===== config.mk =====
export PLATFORM = ihp-sg13g2
export DESIGN_NAME = rom_access_arbiter
export DESIGN_NICKNAME = d
export VERILOG_FILES = /design/src/rtl/rom_access_arbiter.sv
export SDC_FILE = /design/constraint.sdc
export NUM_CORES = 1
export LEC_CHECK = 0
export ABC_AREA = 1
export ABC_CLOCK_PERIOD_IN_PS = 2900
export BUFFER_PORTS_ARGS = -buffer_cell sg13g2_buf_2
export CAP_MARGIN = 20
export CELL_PAD_IN_SITES_DETAIL_PLACEMENT = 1
export CELL_PAD_IN_SITES_GLOBAL_PLACEMENT = 1
export CORE_UTILIZATION = 41
export DETAILED_ROUTE_END_ITERATION = 10
export PLACE_DENSITY = 0.95
export SLEW_MARGIN = 40
export SYNTH_ARGS = -nofsm -noshare
export SYNTH_HDL_FRONTEND = slang
export SYNTH_SLANG_ARGS = --single-unit

===== constraint.sdc =====
create_clock -name in_clk -period 2.9 [get_ports in_clk]
set_input_delay 0.145 -clock in_clk [delete_from_list [all_inputs] [get_ports in_clk]]
set_output_delay 0.145 -clock in_clk [all_outputs]
set_load 0.05 [all_outputs]

===== src/rtl/rom_access_arbiter.sv =====
// rom_access_arbiter: two-requester read arbiter in front of a synchronous ROM.
// Round-robin by default; define ROM_ARB_FIXED_PRIO_EN to give requester 0 fixed priority.
module rom_access_arbiter #(
  parameter int ADDR_WIDTH  = 16,
  parameter int DATA_WIDTH  = 8,
  parameter int ROM_LATENCY = 1
) (
  input  logic                  in_clk,
  input  logic                  in_rst,
  input  logic                  in_req0,
  input  logic                  in_req1,
  input  logic [ADDR_WIDTH-1:0] in_addr0,
  input  logic [ADDR_WIDTH-1:0] in_addr1,
  output logic                  out_ack0,
  output logic                  out_ack1,
  output logic [DATA_WIDTH-1:0] out_data0,
  output logic [DATA_WIDTH-1:0] out_data1,
  output logic                  out_valid0,
  output logic                  out_valid1,
  output logic [ADDR_WIDTH-1:0] out_rom_addr,
  input  logic [DATA_WIDTH-1:0] in_rom_data,
  output logic                  out_busy
);
  typedef enum logic {IDLE, WAIT} state_t;
  state_t state_q, state_d;
  logic [3:0] cnt_q, cnt_d;
  logic owner_q, owner_d;
  logic [ADDR_WIDTH-1:0] rom_addr_q, rom_addr_d;
  logic [DATA_WIDTH-1:0] data0_q, data0_d, data1_q, data1_d;
  logic ack0_q, ack0_d, ack1_q, ack1_d;
  logic valid0_q, valid0_d, valid1_q, valid1_d;
  logic win1, grant, done;
`ifdef ROM_ARB_FIXED_PRIO_EN
  assign win1 = in_req1 & ~in_req0;
`else
  logic last_q, last_d;
  // last_q = 1 means requester 1 was granted last, so requester 0 wins a tie
  assign win1 = in_req1 & (~in_req0 | ~last_q);
`endif
  assign grant = (state_q == IDLE) & (in_req0 | in_req1);
  assign done  = (state_q == WAIT) & (cnt_q == 4'(ROM_LATENCY));
  always_comb begin
    state_d    = grant ? WAIT : done ? IDLE : state_q;
    cnt_d      = grant ? 4'd0 : (state_q == WAIT && !done) ? cnt_q + 4'd1 : cnt_q;
    owner_d    = grant ? win1 : owner_q;
    rom_addr_d = grant ? (win1 ? in_addr1 : in_addr0) : rom_addr_q;
    ack0_d     = grant & ~win1;
    ack1_d     = grant & win1;
    valid0_d   = done & ~owner_q;
    valid1_d   = done & owner_q;
    data0_d    = valid0_d ? in_rom_data : data0_q;
    data1_d    = valid1_d ? in_rom_data : data1_q;
`ifndef ROM_ARB_FIXED_PRIO_EN
    last_d     = grant ? win1 : last_q;
`endif
  end
  always_ff @(posedge in_clk or posedge in_rst) begin
    if (in_rst) begin
      state_q    <= IDLE;
      cnt_q      <= '0;
      owner_q    <= 1'b0;
      rom_addr_q <= '0;
      data0_q    <= '0;
      data1_q    <= '0;
      ack0_q     <= 1'b0;
      ack1_q     <= 1'b0;
      valid0_q   <= 1'b0;
      valid1_q   <= 1'b0;
`ifndef ROM_ARB_FIXED_PRIO_EN
      last_q     <= 1'b1;
`endif
    end else begin
      state_q    <= state_d;
      cnt_q      <= cnt_d;
      owner_q    <= owner_d;
      rom_addr_q <= rom_addr_d;
      data0_q    <= data0_d;
      data1_q    <= data1_d;
      ack0_q     <= ack0_d;
      ack1_q     <= ack1_d;
      valid0_q   <= valid0_d;
      valid1_q   <= valid1_d;
`ifndef ROM_ARB_FIXED_PRIO_EN
      last_q     <= last_d;
`endif
    end
  end
  assign out_ack0     = ack0_q;
  assign out_ack1     = ack1_q;
  assign out_valid0   = valid0_q;
  assign out_valid1   = valid1_q;
  assign out_data0    = data0_q;
  assign out_data1    = data1_q;
  assign out_rom_addr = rom_addr_q;
  assign out_busy     = (state_q == WAIT);
endmodule


---- After elaboration in Yosys (flattened, before gate mapping) ----
Cells that the tools add are included.
storage, ports and cells
  bits in registers ....................... 43
  bits in latches ......................... 0
  RAM bits ................................ 0
  memory bits (read-only) ................. 0
  input bits .............................. 44
  output and inout port bits .............. 37
  memories kept ........................... 0
operators by class
  add/subtract/negate cells ............... 1
  $mul .................................... 0
  divide/modulo/power cells ............... 0
  order comparisons ....................... 0
  equality and inequality tests ........... 1
  shift operators ......................... 0
  multiplexer cells ....................... 5
  bitwise gates (word level) .............. 14
  reductions and logical operators ........ 4
operators with widths
  kind                                                 number
  two-way mux 16 bit                                   1
  two-way mux 4 bit                                    2
  AND 1 bit                                            7
  NOT 1 bit                                            5
  adder 4 x 1 -> 4 bit, second input constant          1
  equality test 4 x 1 -> 1 bit, second input constant  1
  nonzero test 2 bit                                   2
  two-way mux 1 bit                                    2
  OR 1 bit                                             2
  logical AND 1 bit                                    1
  logical NOT 1 bit                                    1

---- Logic depth before layout (Yosys ltp) ----
Gate-level depths: netlist (run 1).
  depth in word-level cells ............... 6
  gate-level depth with buffers ........... 7
  gate-level depth less buffers ........... 6

---- Worst setup path before layout (run 1) ----
OpenSTA, ideal clock, no wires.
  path kind ............................... register -> register
  start ................................... register state_q (netlist: out_busy)
  end ..................................... register data0_q[0] (netlist: out_data0[0])
  setup time .............................. 118 ps
  arrival ................................. 850 ps
  required time ........................... 2782 ps
  slack ................................... 1932 ps
  stages on the path, launching flop included .. 8
  cell sequence ........................... dfrbpq_1 > inv_2 > nor3_1 > nand3_1 > buf_2 > inv_4 > nand2_1 > nand2_1
between the ends
  cells in the longest elaborated chain, start to end .. 2
ends and longest elaborated chain
  item                    RTL line  source
  from (decl)             25        state_t state_q, state_d;
  from (signal assigned)  73        state_q <= state_d;
  AND 1 bit               41        assign done = (state_q == WAIT) & (cnt_q == 4'(ROM_LATENCY));
  AND 1 bit               49        valid0_d = done & ~owner_q;
  net valid0_d            31        logic valid0_q, valid0_d, valid1_q, valid1_d;
  to (signal assigned)    77        data0_q <= data0_d;
  to (decl)               29        logic [DATA_WIDTH-1:0] data0_q, data0_d, data1_q, data1_d;
The timed path passes the listed nets, and every way through them passes these cells.
A chain may end at the register's enable or synchronous reset.

---- Worst setup path after layout (run 1) ----
  start ................................... register state_q (netlist: out_busy)
  end ..................................... register rom_addr_q[6] (netlist: out_rom_addr[6])
between the ends
  cells in the longest elaborated chain, start to end .. 2
ends and longest elaborated chain
  item                  RTL line  source
  NOT 1 bit             40        assign grant = (state_q == IDLE) & (in_req0 | in_req1);
  AND 1 bit             40
  to (signal assigned)  76        rom_addr_q <= rom_addr_d;
  to (decl)             28        logic [ADDR_WIDTH-1:0] rom_addr_q, rom_addr_d;
No other way between the ends.

==> impl_results.md, run 1 <==
* Status: complete, no violations
* Post-synth net total at 244
* Die Height at 126 µm
* DR WL Metal4 at 175 µm
* Rel. slew slack at 80.2%
* Sequential area share after synthesis at 61.9%
* Cell Area, Placed at 4210 µm²
* Yosys cell types at 19
* DR WL/cell at 25.6 µm
* Cts bufs inserted at 9
* Tmin final at 1.08 ns
* Setup crit start: out_busy
* GRT Total Usage at 6.99%
* Initial core utilization at 43.2%
* Hold WS at 0.0891 ns
* Fill cells at 569
* Vias/cell at 5.32
* Critical path launch point type: register
* Ys Warns at 1
* Die width at 126 µm
* Synth Cell Area at 3410 µm²
* PwrDens at 572 nW/µm²
* Largest net degree at the start of global routing at 9
* Final hold viol count at 0
* Worst-Skew Late Latency at 0.23 ns
* Initial antenna violation count at 0
* Vias at 1,633
* Area of the core at 7890 µm²
* Post-Layout Cell Count at 307
* Total gr overflow at 0
* Max VDD drop at 4.36 mV
* Avg Cell Area, Syn at 17.0 µm²
* Skew final at 0.00326 ns
* Metal2 WL at 4690 µm
* Clk pin slew, worst setup/hold paths at 0.05 ns
* Leakage power at 211 nW
* Max-fanout violation count at 0
* 1st-iter DRT viols at 65
* Synth Instances at 200
* Worst Tran Pin Value at 0.495 ns
* Final wirelength at 7860 µm
* FMAX at 0.926 GHz
* RSZ-0062 raised after global routing: false
* Placed Instances at 293
* Port bufs at 80
* Worst R2R Path Depth at 6
* Worst EP arrival at 1.18 ns
* Tcrit/Tclk final at 37.3%
* #FFs+latches synth at 43
* Clock sink count at 43
* Setup Fix Bufs, Post-CTS at 0
* CP endpoint: out_rom_addr[6]
* GP Congestion at 0.500
* R2R Path Start: out_busy
* Worst r2r dst: out_rom_addr[6]
* CTS-repair resized insts at 0
* Die Footprint at 15,900 µm²
* # nets final at 348
* Std cell rows at 23
* DRC Markers at 0
* Tapcells at 0
* Share of post-route cells with drive strength above 1 at 35.2%
* Flop2flop setup slack at 1.82 ns
* Hold Path Class: in -> reg
* Hold Buf Count CTS at 0
* Post-DRT Antenna Nets at 0
* Metal3 WL post-DR at 3000 µm
* ANT cells at 0
* Root buffer cell: buf_4
* Vias in the first global route at 1,772
* Total of max-cap violations at 0
* Slew Viols, Final at 0
* CP Max Fanout at 8
* Max Root-Sink Buffers at 2
* CTS H-tree lvls at 3
* Crit path kind: reg -> reg
* Critical path capture point type: register
* Hpwl dp at 6270 µm
* Setup violators final at 0
* IO Pins at 81
* TNS Setup at 0 ns
* 1st-pass router iterations at 4
* Post-route cell area at 4370 µm²
* First-pass GRT wire length at 12,000 µm
* Area growth syn-to-layout at 28.3%
* Util after Layout at 55.4%
* Worst EP required at 3.00 ns
* TritonCTS clock tree: done
area by class of cell:
class | count | area [µm²] | area share [%]
clock buffer | 9 | 131 | 2.99
inverter | 10 | 72.6 | 1.66
multi-input combinational | 143 | 1180 | 27.1
sequential | 43 | 2110 | 48.2
clock inverter | 5 | 27.2 | 0.623
timing repair buffer | 97 | 849 | 19.4
worst max-delay path, stage by stage (launching register included):
cell and delay [ns]:
dfrbpq_1 0.22, inv_2 0.06, o21ai_1 0.24, inv_4 0.07
buf_1 0.22, nor2_2 0.07, a21oi_1 0.07
state kept, by name (all words and copies together) (netlist names):
name	cells
cnt_q	4
owner_q	1
out_busy	1
out_valid1	1
out_data1	8
last_q	1
out_data0	8
out_ack1	1
out_rom_addr	16
out_valid0	1
out_ack0	1
cells in the final DEF (no fill, tap or decap):
cell type   n
nor2b_1     1
nand2_2     1
buf_2      80
inv_2       1
a21oi_2     1
nor2_1      1
nor3_1      1
o21ai_1     2
buf_1      17
xnor2_1     1
nor2b_2     1
buf_4       9
inv_4       3
nand2_1    88
a21o_1      3
nand3_1    12
inv_1      11
dfrbpq_1   43
nor2_2     12
a21oi_1    19
cells by family after synthesis:
kind of cell	share of synthesized area, %
DFF	61.9
buffers and inverters	3.36
and+or+nand+nor	27.2
AOI/OAI and AO/OA	7.14
xor gates and xnor gates	0.426
worst min-delay path by stage:
stage / from / to / slack, ns / cells past startpoint
final: in_rom_data[3] / out_data1[3] / 0.09 / 3
after global routing: in_addr1[12] / out_rom_addr[12] / 0.07 / 3
after CTS: in_rom_data[7] / out_data0[7] / 0.08 / 3
after detailed placement: out_data0[1] / out_data0[1] / 0.29 / 2
after global placement: out_data0[2] / out_data0[2] / 0.28 / 2
after floorplan: in_rom_data[0] / out_data0[0] / 0.24 / 2
per-stage QoR:
step	setup slack (ns)	power, W
floorplan	1.80	0.00195
global placement	1.77	0.00225
detailed placement	1.72	0.00227
CTS	1.81	0.00253
global route	1.70	0.00264
finish	1.82	0.00250
power by group:
part           internal [W]  switching (W)
Combinational      0.000288       0.000680
Clock              0.000119       0.000131
Sequential          0.00118       0.000102
synth_stat cells:
cell | count | area (µm²)
inv_1 | 6 | 32.7
xnor2_1 | 1 | 14.5
nand2_2 | 1 | 10.9
nand2_1 | 88 | 639
a21o_1 | 3 | 38.1
inv_2 | 1 | 7.26
nand3_1 | 12 | 109
a21oi_2 | 1 | 14.5
o21ai_1 | 2 | 18.1
buf_2 | 3 | 27.2
dfrbpq_1 | 43 | 2110
buf_4 | 1 | 14.5
nor2b_2 | 1 | 12.7
inv_4 | 3 | 32.7
nor2b_1 | 1 | 9.07
nor2_1 | 1 | 7.26
nor3_1 | 1 | 9.07
a21oi_1 | 19 | 172
nor2_2 | 12 | 131
metal layers:
metal / GRT usage [%] / share of wire, % / up-vias
Metal5: 0 / 0 / -
Metal4: 0.180 / 2.2 / 0
Metal3: 9.37 / 38 / 25
Metal1: - / - / 883
Metal2: 19.8 / 60 / 725
(Power assumes the default switching activity.)
==> run 2: changes to the inputs <==
Settings changed: ABC_CLOCK_PERIOD_IN_PS 2900 to 1100, CORE_UTILIZATION 41 to 38, PLACE_DENSITY 0.95 to 0.9.
Clock period 2.9 ns to 1.1 ns, I/O delays scaled along.
==> run 2 against run 1 <==
Net effect:
- die area increased by 5.7%
- clock-buffer cell count unchanged
- final cell count increased by 7.2%
- largest cell class unchanged
- worst hold slack got worse by 0.077 ns
- critical endpoint is now out_data0[7]
==> impl_results.md, run 2 (same netlist as run 1, synthesis figures left out) <==
* Crit-path max cell delay at 0.23 ns (about the same)
* Multi-input logic area at 1190 µm² (+0.61%)
* IO Pins at 81 (unchanged)
* Reg area at 2110 µm² (+0.17%)
* Hold WS at 0.0117 ns (-0.0774 ns)
* Initial core utilization at 39.9% (-3.3 points)
* Worst-path cell chain: inv_2, nor3_2, nand3_1, inv_4, buf_1, nand2_1, nand2_1
* Final hold viol count at 0 (unchanged)
* Area growth syn-to-layout at 37.5%
* # nets final at 370 (+6.3%)
* Max Root-Sink Buffers at 2 (unchanged)
* Number of flip-flops in the largest register at 16 (unchanged)
* Final wirelength at 10,000 µm (+28%)
* Critical path capture point type: register
* CP Max Fanout at 5 (-3)
* Total of max-cap violations at 0 (unchanged)
* Fill cells at 603 (+6.0%)
* Setup violators final at 0 (unchanged)
* Die Height at 130 µm (+2.8%)
* Max-fanout violation count at 0 (unchanged)
* Vias/cell at 5.72 (+7.6%)
* Total gr overflow at 0 (unchanged)
* Post-DRT Antenna Nets at 0 (unchanged)
* Tapcells at 0 (unchanged)
* Vias in the first global route at 1,978 (+12%)
* Metal3 WL post-DR at 3580 µm (+19%)
* Die width at 130 µm (+2.8%)
* Most used cell, CP: nand2_1
* Critical path's slowest cell: dfrbpq_2
* PwrDens at 1460 nW/µm² (+160%)
* TritonCTS clock tree: done
* Slew Viols, Final at 0 (unchanged)
* Root buffer cell: buf_4
* FMAX at 0.925 GHz (about the same)
* Worst EP required at 1.21 ns (-1.79 ns)
* Commonest non-fill, non-tap cells in the layout: nand2_1 (88), buf_2 (87), dfrbpq_1 (41)
* Worst-Skew Late Latency at 0.23 ns (about the same)
* Cts bufs inserted at 9 (unchanged)
* Place WS at 0.0829 ns (-1.64 ns)
* Crit path kind: reg -> reg
* Share of post-route cells with drive strength above 1 at 35.9% (+0.69 points)
* Port bufs at 80 (unchanged)
* Worst Tran Pin Value at 0.245 ns (-0.250 ns)
* 1st-iter DRT viols at 120 (+85%)
* Post-route setup slack at 0.0187 ns (-1.80 ns)
* Clk pin slew, worst setup/hold paths at 0.06 ns (about the same)
* Vias at 1,883 (+15%)
* Status: complete, no violations
* Max VDD drop at 13.8 mV (+220%)
* Post-route cell area at 4680 µm² (+7.1%)
* Largest net degree at the start of global routing at 9 (unchanged)
* Hold Path Class: in -> reg
* Cell Area, Placed at 4250 µm² (+0.99%)
* Rel. slew slack at 90.2% (+10 points)
* Metal2 WL at 6020 µm (+29%)
* Skew final at 0.0118 ns (+0.00858 ns)
* 1st-pass router iterations at 4 (unchanged)
* Worst EP arrival at 1.19 ns (about the same)
* Die Footprint at 16,800 µm² (+5.7%)
* Leakage power at 234 nW (+11%)
* Initial antenna violation count at 0 (unchanged)
* GRT Total Usage at 8.11% (+1.1 points)
* DR WL Metal4 at 442 µm (+150%)
* GP Congestion at 0.517 (+3.4%)
* First-pass GRT wire length at 15,000 µm (+25%)
* Area of the core at 8530 µm² (+8.2%)
* Tmin final at 1.08 ns (+0.00105 ns)
* Critical path launch point type: register
* Tcrit/Tclk final at 98.3% (+61 points)
* DR WL/cell at 30.5 µm (+19%)
* DRC Markers at 0 (unchanged)
* CTS H-tree lvls at 3 (unchanged)
* Commonest non-fill, non-tap cell in the layout: nand2_1
* Hpwl dp at 6810 µm (+8.6%)
* Util after Layout at 54.8% (-0.57 points)
* ANT cells at 0 (unchanged)
* Std cell rows at 24 (+4.3%)
* Clock sink count at 43 (unchanged)
## run 2: cell types whose count changed in the layout (fill, tap and decap cells not counted)
cell	change
nor3_1	-1
dlygate4sd3_1	+14
buf_2	+7
dfrbpq_1	-2
dfrbpq_2	+2
nor3_2	+1
buf_1	+1
## run 2: worst paths after layout
check                              endpoint  depth (start not counted)  slack [ns]         start
max                            out_data0[7]                          7        0.02      out_busy
min                        out_rom_addr[13]                          3        0.01  in_addr1[13]
max reg2reg                    out_data0[7]                          7        0.02      out_busy
min reg2reg                    out_data0[0]                          2        0.30  out_data0[0]
max in group asynchronous   out_rom_addr[7]                          4        0.56        in_rst
min in group asynchronous      out_data0[2]                          2        0.16        in_rst
## run 2: stage by stage
stage               cells  setup TNS, ns  power (W)
finish                329              0    0.00685
CTS                   325              0    0.00676
global placement      298              0    0.00593
detailed placement    298              0    0.00603
floorplan             200              0    0.00514
global route          329         -0.189    0.00720
## run 2: repair_timing
item | 4_1_cts | 5_1_grt
setup buffers | 0 | 3
endpoints found under the setup margin | 0 | 27
endpoints found under the hold margin | 16 | 1
gates resized for setup | 0 | 6
hold buffers | 13 | 1
## run 2: where the power goes
group          internal (W)  total [W]  switching (W)
clock              0.000315   0.000687       0.000373
combinational      0.000820    0.00274        0.00192
sequential          0.00312    0.00342       0.000302
total               0.00425    0.00685        0.00260
## run 2: area by class of cell
type	instances	area share (%)
Clock inverter	5	0.581
Inverter	10	1.55
Clock buffer	9	2.79
Timing Repair Buffer	119	24.5
Sequential cell	43	45.1
Multi-Input combinational cell	143	25.5
## run 2: metal layers
metal	GRT usage [%]	share of wire, %	up-vias
Metal1	-	-	922
Metal2	24.3	60	887
Metal3	10.1	36	74
Metal4	0	4.4	0
Metal5	0	0	-
## run 2: critical path: cells and delay by family, from the launching register on
family / cells / cell delay [ns]
flip-flops: 1 / 0.23
buffers and inverters: 3 / 0.28
AND/OR/NAND/NOR: 4 / 0.44
==> run 3: changes to the inputs <==
Settings changed: CORE_ASPECT_RATIO set to 0.5, SKIP_CTS_REPAIR_TIMING set to 1.
==> run 3 against run 2 <==
Net effect:
- core utilization increased by 0.61 points
- critical path type unchanged
- via count grew 3.1%
- flip-flop and latch count unchanged
- combinational power up 1%
- first-iteration DRC count is 25% higher
- clock-buffer cell count unchanged
- critical path depth unchanged
- wire length hardly changed
- worst hold slack better by 0.014 ns
- final cell count grew 1.2%
- fmax decreased by 0.18%
==> impl_results.md, run 3 (same netlist as run 1, synthesis figures left out) <==
* Initial core utilization at 39.7% (-0.19 points)
* Final hold viol count at 0 (unchanged)
* Worst Tran Pin Value at 0.228 ns (-0.0171 ns)
* Number of flip-flops in the largest register at 16 (unchanged)
* Hold Path Class: in -> reg
* Worst-Skew Late Latency at 0.23 ns (about the same)
* Area growth syn-to-layout at 39.6%
* Initial antenna violation count at 0 (unchanged)
* CTS H-tree lvls at 3 (unchanged)
* Switching part of the total at 38.1% (+0.16 points)
* Most used cell, CP: nand2_1
* Post-route cell area at 4760 µm² (+1.6%)
* Die width at 169 µm (+30%)
* Clk pin slew, worst setup/hold paths at 0.05 ns (about the same)
* Crit-path max cell delay at 0.24 ns (about the same)
* Std cell rows at 17 (-29%)
* Skew final at 0.00581 ns (-0.00603 ns)
* # nets final at 374 (+1.1%)
* Setup violators final at 0 (unchanged)
* Metal3 WL post-DR at 3490 µm (-2.5%)
* DR WL/cell at 30.1 µm (-1.2%)
* Commonest non-fill, non-tap cell in the layout: nand2_1
* Root buffer cell: buf_4
* Post-DRT Antenna Nets at 0 (unchanged)
* Vias/cell at 5.83 (+1.9%)
* Total of max-cap violations at 0 (unchanged)
* Util after Layout at 55.5% (+0.61 points)
* Final wirelength at 10,000 µm (about the same)
* ANT cells at 0 (unchanged)
* TritonCTS clock tree: done
* Crit path kind: reg -> reg
* Area of the core at 8570 µm² (+0.47%)
* Commonest non-fill, non-tap cells in the layout: nand2_1 (88), buf_2 (85), dfrbpq_1 (43)
* Port bufs at 80 (unchanged)
* GP Congestion at 0.483 (-6.4%)
* Worst-path cell chain: inv_1, nor2_2, nand3_1, buf_4, buf_1, nand2_1, nand2_1
* Die Footprint at 17,200 µm² (+2.4%)
* Vias in the first global route at 1,869 (-5.5%)
* Tcrit/Tclk final at 98.5% (+0.18 points)
* PwrDens at 1440 nW/µm² (-1.3%)
* Critical path capture point type: register
* Reg power frac at 49.6% (-0.3 points)
* IO Pins at 81 (unchanged)
* Slew Viols, Final at 0 (unchanged)
* Cell Area, Placed at 4260 µm² (about the same)
* Hpwl dp at 6930 µm (+1.7%)
* Critical path launch point type: register
* Tapcells at 0 (unchanged)
* Hold WS at 0.0253 ns (+0.0135 ns)
* 1st-pass router iterations at 4 (unchanged)
* Tmin final at 1.08 ns (+0.00193 ns)
* Critical path's slowest cell: dfrbpq_1
* GRT Total Usage at 6.92% (-1.2 points)
* Clock sink count at 43 (unchanged)
* TNS Setup at 0 ns (unchanged)
* Rel. slew slack at 90.9% (+0.68 points)
* Worst EP arrival at 1.19 ns (about the same)
* Status: complete, no violations
* Total gr overflow at 0 (unchanged)
* Int Pwr at 0.00425 W (about the same)
* Worst EP required at 1.21 ns (about the same)
* CP Max Fanout at 8 (+3)
* Die Height at 102 µm (-21%)
* Clock share of power at 9.9% (about the same)
* 1st-iter DRT viols at 150 (+25%)
* FMAX at 0.923 GHz (-0.18%)
* Placed Instances at 298 (unchanged)
* Leakage power at 232 nW (-0.90%)
* Largest net degree at the start of global routing at 9 (unchanged)
* Vias at 1,942 (+3.1%)
* First-pass GRT wire length at 13,400 µm (-11%)
* Cts bufs inserted at 9 (unchanged)
* Combinational Power Share at 40.5% (+0.4 points)
* Max-fanout violation count at 0 (unchanged)
* Post-Layout Cell Count at 333 (+1.2%)
* Metal2 WL at 6270 µm (+4.1%)
* Psw at 0.00262 W (+0.72%)
* DRC Markers at 0 (unchanged)
* Share of post-route cells with drive strength above 1 at 34.5% (-1.3 points)
* Max Root-Sink Buffers at 2 (unchanged)
* Max VDD drop at 31.1 mV (+130%)
* DR WL Metal4 at 281 µm (-36%)
==> run 3: area by class of cell <==
class                   count  area (µm²)
clock buffers               9         131
clock inverters             5        27.2
fillers                   594        3820
inverters                  10        72.6
multi-input cells         143        1190
flip-flops and latches     43        2110
repair buffers            123        1230
==> run 3: per-stage QoR <==
| stage | total power (W) | setup WS (ns) |
|---|---|---|
| 2_1_floorplan | 0.00514 | 0.0872 |
| 3_3_place_gp | 0.00593 | 0.163 |
| 6_report | 0.00687 | 0.0167 |
| 3_5_place_dp | 0.00605 | 0.0504 |
| 4_1_cts | 0.00674 | 0.0240 |
| 5_1_grt | 0.00718 | -0.0696 |
==> run 3: power groups by stage <==
stage / Sequential (W) / Combinational, W / Clock [W]
final: 0.00341 / 0.00278 / 0.000677
after global routing: 0.00346 / 0.00296 / 0.000755
after CTS: 0.00339 / 0.00267 / 0.000682
after detailed placement: 0.00341 / 0.00264 / 0
after global placement: 0.00338 / 0.00255 / 0
after floorplan: 0.00437 / 0.000774 / 0
==> run 3: metal layers <==
| metal | vias to the layer above | track usage, % | share of wire [%] |
|---|---|---|---|
| Metal1 | 935 | - | - |
| Metal4 | 0 | 0 | 2.8 |
| Metal2 | 955 | 19.6 | 62 |
| Metal3 | 52 | 9.35 | 35 |
| Metal5 | - | 0 | 0 |
==> run 3: worst max-delay path, delay by kind of cell (launching register included) <==
kind	cells	cell delay, ns
buffers and inverters	3	0.34
flip-flops	1	0.24
AND/OR/NAND/NOR	4	0.38
==> run 3: worst paths after layout <==
kind,start,endpoint,slack [ns],depth (start not counted)
setup reg to reg,cnt_q[0],out_data1[6],0.02,7
hold reg to reg,out_data0[1],out_data0[1],0.30,2
min in group asynchronous,in_rst,out_valid0,0.17,2
setup / recovery,cnt_q[0],out_data1[6],0.02,7
hold / removal,in_addr1[15],out_rom_addr[15],0.03,3
max in group asynchronous,in_rst,out_ack1,0.56,4
